--- src/rtl/musb_bus_arbiter.sv ---
// musb_bus_arbiter: three-master / one-slave round-robin bus arbiter with a
// bus watchdog. Master 0 is the bootloader/debug port, master 1 the core data
// port and master 2 the core instruction port. One transaction is granted at
// a time. The slave request and all completion responses are combinational
// passthroughs of the registered grant.
module musb_bus_arbiter #(
  parameter int unsigned TIMEOUT_CYCLES = 1023,
  parameter int unsigned ENABLE_TIMEOUT = 1
) (
  input  logic        clk,
  input  logic        rst,
  // master 0 (bootloader / debug)
  input  logic [31:0] m0_address,
  input  logic [31:0] m0_data_i,
  input  logic        m0_wr,
  input  logic [3:0]  m0_byte_sel,
  input  logic        m0_enable,
  output logic [31:0] m0_data_o,
  output logic        m0_ready,
  output logic        m0_error,
  // master 1 (core data port)
  input  logic [31:0] m1_address,
  input  logic [31:0] m1_data_i,
  input  logic        m1_wr,
  input  logic [3:0]  m1_byte_sel,
  input  logic        m1_enable,
  output logic [31:0] m1_data_o,
  output logic        m1_ready,
  output logic        m1_error,
  // master 2 (core instruction port)
  input  logic [31:0] m2_address,
  input  logic [31:0] m2_data_i,
  input  logic        m2_wr,
  input  logic [3:0]  m2_byte_sel,
  input  logic        m2_enable,
  output logic [31:0] m2_data_o,
  output logic        m2_ready,
  output logic        m2_error,
  // shared slave port
  output logic [31:0] s_address,
  output logic [31:0] s_data_o,
  output logic        s_wr,
  output logic [3:0]  s_byte_sel,
  output logic        s_enable,
  input  logic [31:0] s_data_i,
  input  logic        s_ready,
  input  logic        s_error,
  // status
  output logic [2:0]  grant,
  output logic        timeout
);

  localparam int unsigned CW = $clog2(TIMEOUT_CYCLES + 1);
  localparam logic [CW-1:0] CNT_LAST = CW'(TIMEOUT_CYCLES - 1);

  typedef enum logic {
    IDLE,
    BUSY
  } state_e;

  state_e        state_q, state_d;
  logic [2:0]    grant_q, grant_d;
  logic [1:0]    last_q, last_d;
  logic [CW-1:0] cnt_q, cnt_d;

  logic [2:0]    m_en;
  logic [2:0]    pick;
  logic [1:0]    gidx;
  logic          busy;
  logic          g_en;
  logic          wd_hit;
  logic          fire;
  logic          done_rdy;
  logic          done_err;
  logic          txn_exit;

  assign m_en = {m2_enable, m1_enable, m0_enable};

  // Round-robin winner: search starts at the master after the last one served.
  always_comb begin
    pick = '0;
    case (last_q)
      2'd0: begin
        if      (m_en[1]) pick = 3'b010;
        else if (m_en[2]) pick = 3'b100;
        else if (m_en[0]) pick = 3'b001;
      end
      2'd1: begin
        if      (m_en[2]) pick = 3'b100;
        else if (m_en[0]) pick = 3'b001;
        else if (m_en[1]) pick = 3'b010;
      end
      default: begin
        if      (m_en[0]) pick = 3'b001;
        else if (m_en[1]) pick = 3'b010;
        else if (m_en[2]) pick = 3'b100;
      end
    endcase
  end

  // Index of the currently granted master, recorded into last on exit.
  always_comb begin
    gidx = 2'd0;
    if (grant_q[1]) gidx = 2'd1;
    if (grant_q[2]) gidx = 2'd2;
  end

  // Transaction status of the granted master in the current BUSY cycle.
  // Completion only counts while the granted master still requests; a
  // dropped enable is an abort regardless of what the slave does.
  always_comb begin
    busy     = (state_q == BUSY);
    g_en     = busy & (|(grant_q & m_en));
    wd_hit   = (ENABLE_TIMEOUT != 0) && (cnt_q == CNT_LAST);
    fire     = g_en & wd_hit & ~s_ready & ~s_error;
    done_err = g_en & (s_error | fire);
    done_rdy = g_en & s_ready & ~s_error;
    txn_exit = busy & (~g_en | done_err | done_rdy);
  end

  // State, grant, round-robin pointer and watchdog counter registers.
  always_ff @(posedge clk or negedge rst) begin
    if (!rst) begin
      state_q <= IDLE;
      grant_q <= '0;
      last_q  <= 2'd2;
      cnt_q   <= '0;
    end else begin
      state_q <= state_d;
      grant_q <= grant_d;
      last_q  <= last_d;
      cnt_q   <= cnt_d;
    end
  end

  // Next-state logic: arbitrate in IDLE, track completion/abort/watchdog in BUSY.
  always_comb begin
    state_d = state_q;
    grant_d = grant_q;
    last_d  = last_q;
    cnt_d   = cnt_q;
    case (state_q)
      IDLE: begin
        if (|m_en) begin
          state_d = BUSY;
          grant_d = pick;
          cnt_d   = '0;
        end
      end
      BUSY: begin
        if (txn_exit) begin
          state_d = IDLE;
          grant_d = '0;
          last_d  = gidx;
        end else if (cnt_q != '1) begin
          cnt_d = cnt_q + CW'(1);
        end
      end
      default: begin
        state_d = IDLE;
        grant_d = '0;
      end
    endcase
  end

  // Outputs: slave fields muxed from the grant while BUSY, zero in IDLE;
  // completion routed only to the granted master.
  always_comb begin
    s_address  = '0;
    s_data_o   = '0;
    s_wr       = 1'b0;
    s_byte_sel = '0;
    if (busy) begin
      s_address  = ({32{grant_q[0]}} & m0_address)
                 | ({32{grant_q[1]}} & m1_address)
                 | ({32{grant_q[2]}} & m2_address);
      s_data_o   = ({32{grant_q[0]}} & m0_data_i)
                 | ({32{grant_q[1]}} & m1_data_i)
                 | ({32{grant_q[2]}} & m2_data_i);
      s_wr       = (grant_q[0] & m0_wr)
                 | (grant_q[1] & m1_wr)
                 | (grant_q[2] & m2_wr);
      s_byte_sel = ({4{grant_q[0]}} & m0_byte_sel)
                 | ({4{grant_q[1]}} & m1_byte_sel)
                 | ({4{grant_q[2]}} & m2_byte_sel);
    end
    s_enable  = g_en & ~fire;
    m0_ready  = grant_q[0] & done_rdy;
    m1_ready  = grant_q[1] & done_rdy;
    m2_ready  = grant_q[2] & done_rdy;
    m0_error  = grant_q[0] & done_err;
    m1_error  = grant_q[1] & done_err;
    m2_error  = grant_q[2] & done_err;
    m0_data_o = s_data_i;
    m1_data_o = s_data_i;
    m2_data_o = s_data_i;
    grant     = grant_q;
    timeout   = fire;
  end

endmodule

--- config.mk ---
export PLATFORM = ihp-sg13g2
export DESIGN_NAME = musb_bus_arbiter
export DESIGN_NICKNAME = d
export VERILOG_FILES = /design/src/rtl/musb_bus_arbiter.sv
export SDC_FILE = /design/constraint.sdc
export NUM_CORES = 1
export LEC_CHECK = 0
export ABC_AREA = 1
export BUFFER_PORTS_ARGS = -buffer_cell sg13g2_buf_2
export CAP_MARGIN = 20
export CORE_UTILIZATION = 39
export CTS_BUF_LIST = sg13g2_buf_2 sg13g2_buf_4 sg13g2_buf_8
export DETAILED_ROUTE_END_ITERATION = 6
export GPL_TIMING_DRIVEN = 0
export PLACE_DENSITY = 0.93
export RECOVER_POWER = 50
export SYNTH_ARGS = -nofsm -noshare
export SYNTH_HDL_FRONTEND = slang
export SYNTH_SLANG_ARGS = --single-unit
--- constraint.sdc ---
create_clock -name clk -period 1.71 [get_ports clk]
set_clock_uncertainty 0.2 [all_clocks]
set_input_delay 0.0855 -clock clk [delete_from_list [all_inputs] [get_ports clk]]
set_output_delay 0.0855 -clock clk [all_outputs]
set_load 0.01 [all_outputs]
==> key figures, run 1 <==
Placement
  • Dpl cells: 986
  • Routability-driven placement congestion ratio: 0.684
  • I/O Buffers: 389
  • HPWL after DPL: 24.0 mm

Route
  • Drt wl/cell: 26.7 µm
  • Vias: 5120
  • Vias per cell: 5.13
  • DRT iter0 DRCs: 369
  • Drt drc: 0
  • Antenna Nets Post-Route: 0
  • Detailed Route WL: 26.6 mm
  • First drt pass iteration count: 4

Power
  • Switching share of power: 45.8%
  • Worst vdd ir: 0.00571 V
  • Power per cell area: 344 nW/µm²
  • Int Pwr: 1.69 mW
  • Flop pwr share: 20.6%
  • Clock share of power: 6.2%
  • Static Leakage: 298 nW
  • NetSw: 1.43 mW
  • Combinational fraction of design power: 73.2%

Clock tree
  • CTS Buf Count: 5
  • Num Clock Sinks: 16
  • Clock Latency Late Sink: 0.18 ns
  • Max Buffers Root-to-Sink: 2
  • Clk root buf: buf_4
  • Reg clk slew, reported paths: 0.04 ns
  • CTS tree: built
  • H-tree depth reported by CTS: 2

Worst setup path
  • Critical Path RT: 1.42 ns
  • Arr. time, crit path: 1.30 ns
  • CP max FO: 8
  • Critical Path Sink Type: output port
  • Critical path class: register to output port
  • Worst Setup Start Kind: register

Synthesis
  • Avg Cell Area, Syn: 9.43 µm²
  • Post-Syn Area: 5280 µm²
  • Post-synth cell types: 20
  • Syn_nets: 806
  • Post-Synthesis Cells: 560
  • Synth warnings: 1
  • Main synth FF type: dfrbpq_1
  • Seq cells post-synth: 16
  • Seq/Total Area, Yosys: 14.9%

STA
  • Max-fanout violation count: 0
  • Endpoints failing setup: 0
  • Slew Viols, Final: 0
  • Min cycle time layout: 1.58 ns
  • RSZ-0062 raised after global routing: false
  • Fin crit share: 92.5%
  • F_max: 632 MHz
  • Post-Route Setup TNS: 0 ns
  • Headroom to the max-slew limit: 90.7%
  • Fin. Hold Viols: 0
  • Fin Hold WS: 0.0283 ns
  • Worst-Margin Slew: 0.234 ns

Floorplan
  • Core box area: 13100 µm²
  • TAP cells: 0
  • Die Ht: 151 µm
  • Die area: 22900 µm²
  • Ports: 422
  • Die width: 151 µm
  • Initial Utilization: 40.2%
  • FP Rows: 30

Finish
  • Final nets: 1246
  • Non-Filler Instances: 998
  • Fraction of layout cells with a size suffix above 1: 31.9%
  • Area Overhead vs Synth: 72.0%
  • Final antenna diode count: 0

Global routing
  • Initial antenna violation count: 0
  • Gr ovfl total: 0
  • Vias in the first global route: 4866
  • GRT Util Overall: 15.0%
  • First-pass GRT wire length: 38.3 mm
  • Largest net degree at the start of global routing: 9

Flow run
  • Maxcap violations: 0

Worst hold path
  • Min-Delay Path Class: input pin to register

Status
  • Outcome: finished, final reports clean
-- metal layers --
layer / up-vias / wire length, µm / track usage [%] / part of all wire [%]
Metal1: 2610 / - / - / -
Metal2: 2327 / 12800 / 35.9 / 48
Metal3: 183 / 12600 / 24.9 / 47
Metal4: 0 / 1230 / 0.315 / 4.6
Metal5: - / 0 / 0 / 0
-- cell families (layout without fill, tap and decap cells) --
family          Yosys count  after routing  share of synthesized area, %
flops                    16             16                          14.9
simple gates            249            249                          36.5
compound gates           76             76                          20.2
buf+inv                 219            657                          28.5
-- cell usage in the layout, fill, tap and decap left out, types with 2 or more instances in the layout --
| cell type | instances |
|---|---|
| dlygate4sd3_1 | 5 |
| dfrbpq_1 | 16 |
| nor3_1 | 8 |
| a21oi_1 | 2 |
| nand2_2 | 6 |
| buf_8 | 4 |
| a221oi_1 | 69 |
| nand2_1 | 108 |
| buf_1 | 257 |
| nor2_1 | 92 |
| buf_4 | 5 |
| nor2b_1 | 5 |
| buf_2 | 299 |
| o21ai_1 | 5 |
| nand3_1 | 25 |
| inv_1 | 86 |
-- worst max-delay path: stages, from the launching register on --
cell and delay [ns]:
dfrbpq_1 0.17, buf_2 0.11, inv_2 0.08, buf_2 0.11, buf_2 0.14, buf_1 0.14, buf_1 0.18, nor2_1 0.08
buf_2 0.10
-- power by group through the flow --
stage / clock network (mW) / registers [mW] / logic [mW]
5_1_grt: 0.220 / 0.650 / 2.51
4_1_cts: 0.200 / 0.644 / 2.29
3_5_place_dp: 0 / 0.650 / 2.26
2_1_floorplan: 0 / 0.645 / 1.19
6_report: 0.194 / 0.642 / 2.29
3_3_place_gp: 0 / 0.647 / 2.11
-- final timing paths --
kind                                  startpoint                    end  slack (ns)  cells past startpoint
max                               busy$_DFF_PN0_           s_data_o[26]        0.13                      8
min                                    m1_enable   grant[1]$_DFFE_PN0P_        0.03                      4
max reg2reg                 grant[1]$_DFFE_PN0P_   cnt_q[1]$_DFFE_PN0P_        0.19                     11
min reg2reg                last_q[0]$_DFFE_PN0P_  last_q[0]$_DFFE_PN0P_        0.10                      2
max in group asynchronous                    rst   cnt_q[8]$_DFFE_PN0P_        0.49                      4
min in group asynchronous                    rst   cnt_q[7]$_DFFE_PN0P_        0.25                      2
-- cell type report --
cell class | instances | area, µm²
repair buffers | 433 | 3730
multi-input cells | 325 | 2990
inverters | 87 | 475
flip-flops and latches | 16 | 784
plain buffers | 132 | 1030
fillers | 789 | 4040
clock buffers | 5 | 72.6
-- flip-flops by register name (all words and copies together), names as in the netlist --
name    count
busy        1
cnt_q      10
grant       3
last_q      2
-- through the flow --
step / setup WS [ns] / power [mW] / instance area, µm² / utilization [%]
global route: 0.00326 / 3.38 / 9080 / 69.2
floorplan: 0.518 / 1.84 / 5280 / -
finish: 0.128 / 3.12 / 9080 / 69.2
CTS: 0.00452 / 3.13 / 9230 / 70.4
global placement: 0.435 / 2.75 / 8810 / 67.1
detailed placement: 0.0620 / 2.91 / 9080 / 69.2
-- cell usage after synthesis (4+ instances only) --
library cell,number,area (µm²)
buf_8,4,94.3
nand2_2,6,65.3
nor3_1,8,72.6
nand3_1,25,227
nand2_1,108,784
nor2_1,92,668
nor2b_1,5,45.4
dfrbpq_1,16,784
a221oi_1,69,1000
inv_1,86,468
buf_1,126,914
o21ai_1,5,45.4
-- what timing repair did --
action,in CTS,in global routing
endpoints found under the hold margin,3,0
hold buffers,5,0
pin swaps,0,1
setup buffers,0,2
gates resized for setup,1,7
endpoints found under the setup margin,7,70
(Power assumes the default switching activity.)
==> run 2: changes to the inputs <==
CTS_BUF_LIST = sg13g2_buf_8   (was sg13g2_buf_2 sg13g2_buf_4 sg13g2_buf_8)
==> key figures, run 2 (synthesis gave the netlist of run 1 again) <==
Status
  • Outcome: finished, final reports clean

Floorplan
  • TAP cells: 0 (unchanged)
  • FP Rows: 30 (unchanged)
  • Die Ht: 151 µm (unchanged)
  • Core box area: 13100 µm² (unchanged)
  • Die width: 151 µm (unchanged)
  • Initial Utilization: 40.2% (unchanged)
  • Die area: 22900 µm² (unchanged)
  • Ports: 422 (unchanged)

Finish
  • Fraction of layout cells with a size suffix above 1: 31.7% (-0.14 points)
  • Area Overhead vs Synth: 72.2%
  • Reg with most FFs: cnt_q
  • Commonest non-fill, non-tap cell in the layout: buf_2
  • Fillers: 790 (+0.13%)
  • Final antenna diode count: 0 (unchanged)
  • Final nets: 1244 (-0.16%)
  • Commonest non-fill, non-tap cells in the layout: 297 x buf_2, 259 x buf_1, 108 x nand2_1, 92 x nor2_1, 86 x inv_1
  • Largest register FFs: 10 (unchanged)

Clock tree
  • H-tree depth reported by CTS: 2 (unchanged)
  • Clock Latency Late Sink: 0.14 ns (-0.04 ns)
  • Max Buffers Root-to-Sink: 2 (unchanged)
  • Num Clock Sinks: 16 (unchanged)
  • Clk root buf: buf_8
  • CTS Buf Count: 5 (unchanged)
  • Reg clk slew, reported paths: 0.02 ns (-0.02 ns)
  • CTS tree: built

STA
  • Max-fanout violation count: 0 (unchanged)
  • Endpoints failing setup: 0 (unchanged)
  • Post-Route Setup TNS: 0 ns (unchanged)
  • Worst-Margin Slew: 0.240 ns (+0.00591 ns)
  • Slew Viols, Final: 0 (unchanged)
  • Worst Setup Slack, final: 0.153 ns (+0.0256 ns)
  • Headroom to the max-slew limit: 90.4% (-0.24 points)
  • Fin crit share: 91.0% (-1.5 points)
  • Fin. Hold Viols: 0 (unchanged)
  • F_max: 642 MHz (+1.6%)
  • Min cycle time layout: 1.56 ns (-0.0256 ns)
  • RSZ-0062 raised after global routing: false

Worst setup path
  • Critical path's largest stage delay: 0.17 ns (about the same)
  • CP Launch Point: busy$_DFF_PN0_
  • R2R cell count: 12 (+1)
  • FF-to-FF Start: grant[0]$_DFFE_PN0P_
  • CP Buf/Inv Count: 7 (unchanged)
  • Critical path class: register to output port
  • Worst Setup Start Kind: register
  • Critical Path Most Common Cell: buf_2
  • Top delay family on crit path: buffers and inverters
  • Critical Path RT: 1.42 ns (about the same)
  • Critical Path Sink Type: output port
  • Arr. time, crit path: 1.27 ns (-0.03 ns)
  • Worst path cell trace: buf_2 -> inv_2 -> buf_2 -> buf_2 -> buf_1 -> buf_1 -> nor2_1 -> buf_2
  • CP max stage cell: dfrbpq_1
  • CP max FO: 8 (unchanged)
  • Reg-to-reg endpoint: cnt_q[8]$_DFFE_PN0P_
  • R2r setup slk: 0.18 ns (about the same)

Route
  • Detailed Route WL: 26.6 mm (-0.14%)
  • Metal4 routed WL: 1.18 mm (-4.4%)
  • DRT iter0 DRCs: 353 (-4.3%)
  • Antenna Nets Post-Route: 0 (unchanged)
  • Routed wl Metal3: 12.7 mm (about the same)
  • DRT Metal2 WL: 12.8 mm (about the same)
  • Drt drc: 0 (unchanged)
  • First drt pass iteration count: 4 (unchanged)
  • Drt wl/cell: 26.7 µm (about the same)
  • Vias per cell: 5.13 (about the same)
  • Vias: 5105 (-0.29%)

Global routing
  • First-pass GRT wire length: 38.3 mm (-0.11%)
  • Vias in the first global route: 4865 (-0.021%)
  • Gr ovfl total: 0 (unchanged)
  • Largest net degree at the start of global routing: 9 (unchanged)
  • Initial antenna violation count: 0 (unchanged)
  • GRT Util Overall: 15.0% (unchanged)

Power
  • Power per cell area: 356 nW/µm² (+3.5%)
  • Worst vdd ir: 0.00651 V (+14%)
  • Static Leakage: 298 nW (about the same)
  • Pwr Total: 3.24 mW (+3.6%)

Worst hold path
  • Worst hold endpoint: grant[2]$_DFFE_PN0P_
  • HP Start: m1_enable
  • Worst hold stages: 4 (unchanged)
  • Min-Delay Path Class: input pin to register

Placement
  • Worst slack, placed: 0.0620 ns (unchanged)
  • I/O Buffers: 389 (unchanged)
  • HPWL after DPL: 24.0 mm (unchanged)
  • Routability-driven placement congestion ratio: 0.684 (unchanged)

Flow run
  • Maxcap violations: 0 (unchanged)
run 2: changes by cell type in the layout (fill, tap and decap cells not counted):
cell	delta
buf_1	+2
buf_2	-2
buf_4	-5
buf_8	+5
dlygate4sd3_1	-2
run 2: worst min-delay path: cells and delay by family:
family	cells	cell delay (ns)
AND/OR/NAND/NOR	2	0.10
buffers and inverters	1	0.08
AO/OA/AOI/OAI	1	0.07
run 2: worst max path at each step:
stage	end	slack (ns)	cells past startpoint
after detailed placement	cnt_q[1]$_DFFE_PN0P_	0.06	13
final	s_data_o[21]	0.15	8
after global placement	cnt_q[1]$_DFFE_PN0P_	0.44	8
after global routing	s_data_o[21]	0.02	8
after CTS	s_byte_sel[3]	0.04	8
after floorplan	cnt_q[6]$_DFFE_PN0P_	0.52	10
run 2: where the power goes:
| part | internal, mW | switching, mW |
|---|---|---|
| clock network | 0.215 | 0.104 |
| logic | 0.963 | 1.31 |
| registers | 0.609 | 0.0348 |
| total | 1.79 | 1.45 |
run 2: layout make-up:
| type | count | area (µm²) | area share [%] |
|---|---|---|---|
| Sequential cell | 16 | 784 | 8.63 |
| Inverter | 87 | 475 | 5.23 |
| Multi-Input combinational cell | 325 | 2990 | 32.9 |
| Clock buffer | 5 | 118 | 1.30 |
| Timing Repair Buffer | 431 | 3690 | 40.6 |
| Buffer | 132 | 1030 | 11.3 |
run 2: metrics by stage:
stage | area [µm²] | utilization [%] | hold WS [ns] | instances
after detailed placement | 9080 | 69.2 | 0.0586 | 986
after CTS | 9240 | 70.5 | 0.0203 | 994
after global placement | 8810 | 67.1 | 0.0862 | 949
after global routing | 9090 | 69.3 | 0.0305 | 996
after floorplan | 5280 | - | -0.0175 | 560
final | 9090 | 69.3 | 0.0293 | 996
run 2: routing by layer:
| layer | global-route usage [%] | part of all wire [%] |
|---|---|---|
| Metal2 | 35.8 | 48 |
| Metal4 | 0.315 | 4.4 |
| Metal3 | 25.0 | 48 |
| Metal5 | 0 | 0 |
run 2: repair_timing:
item | CTS | global route
hold buffers | 3 | 0
setup endpoints to repair | 0 | 51
gates resized for setup | 0 | 6
setup buffers | 0 | 2
hold endpoints to repair | 3 | 0
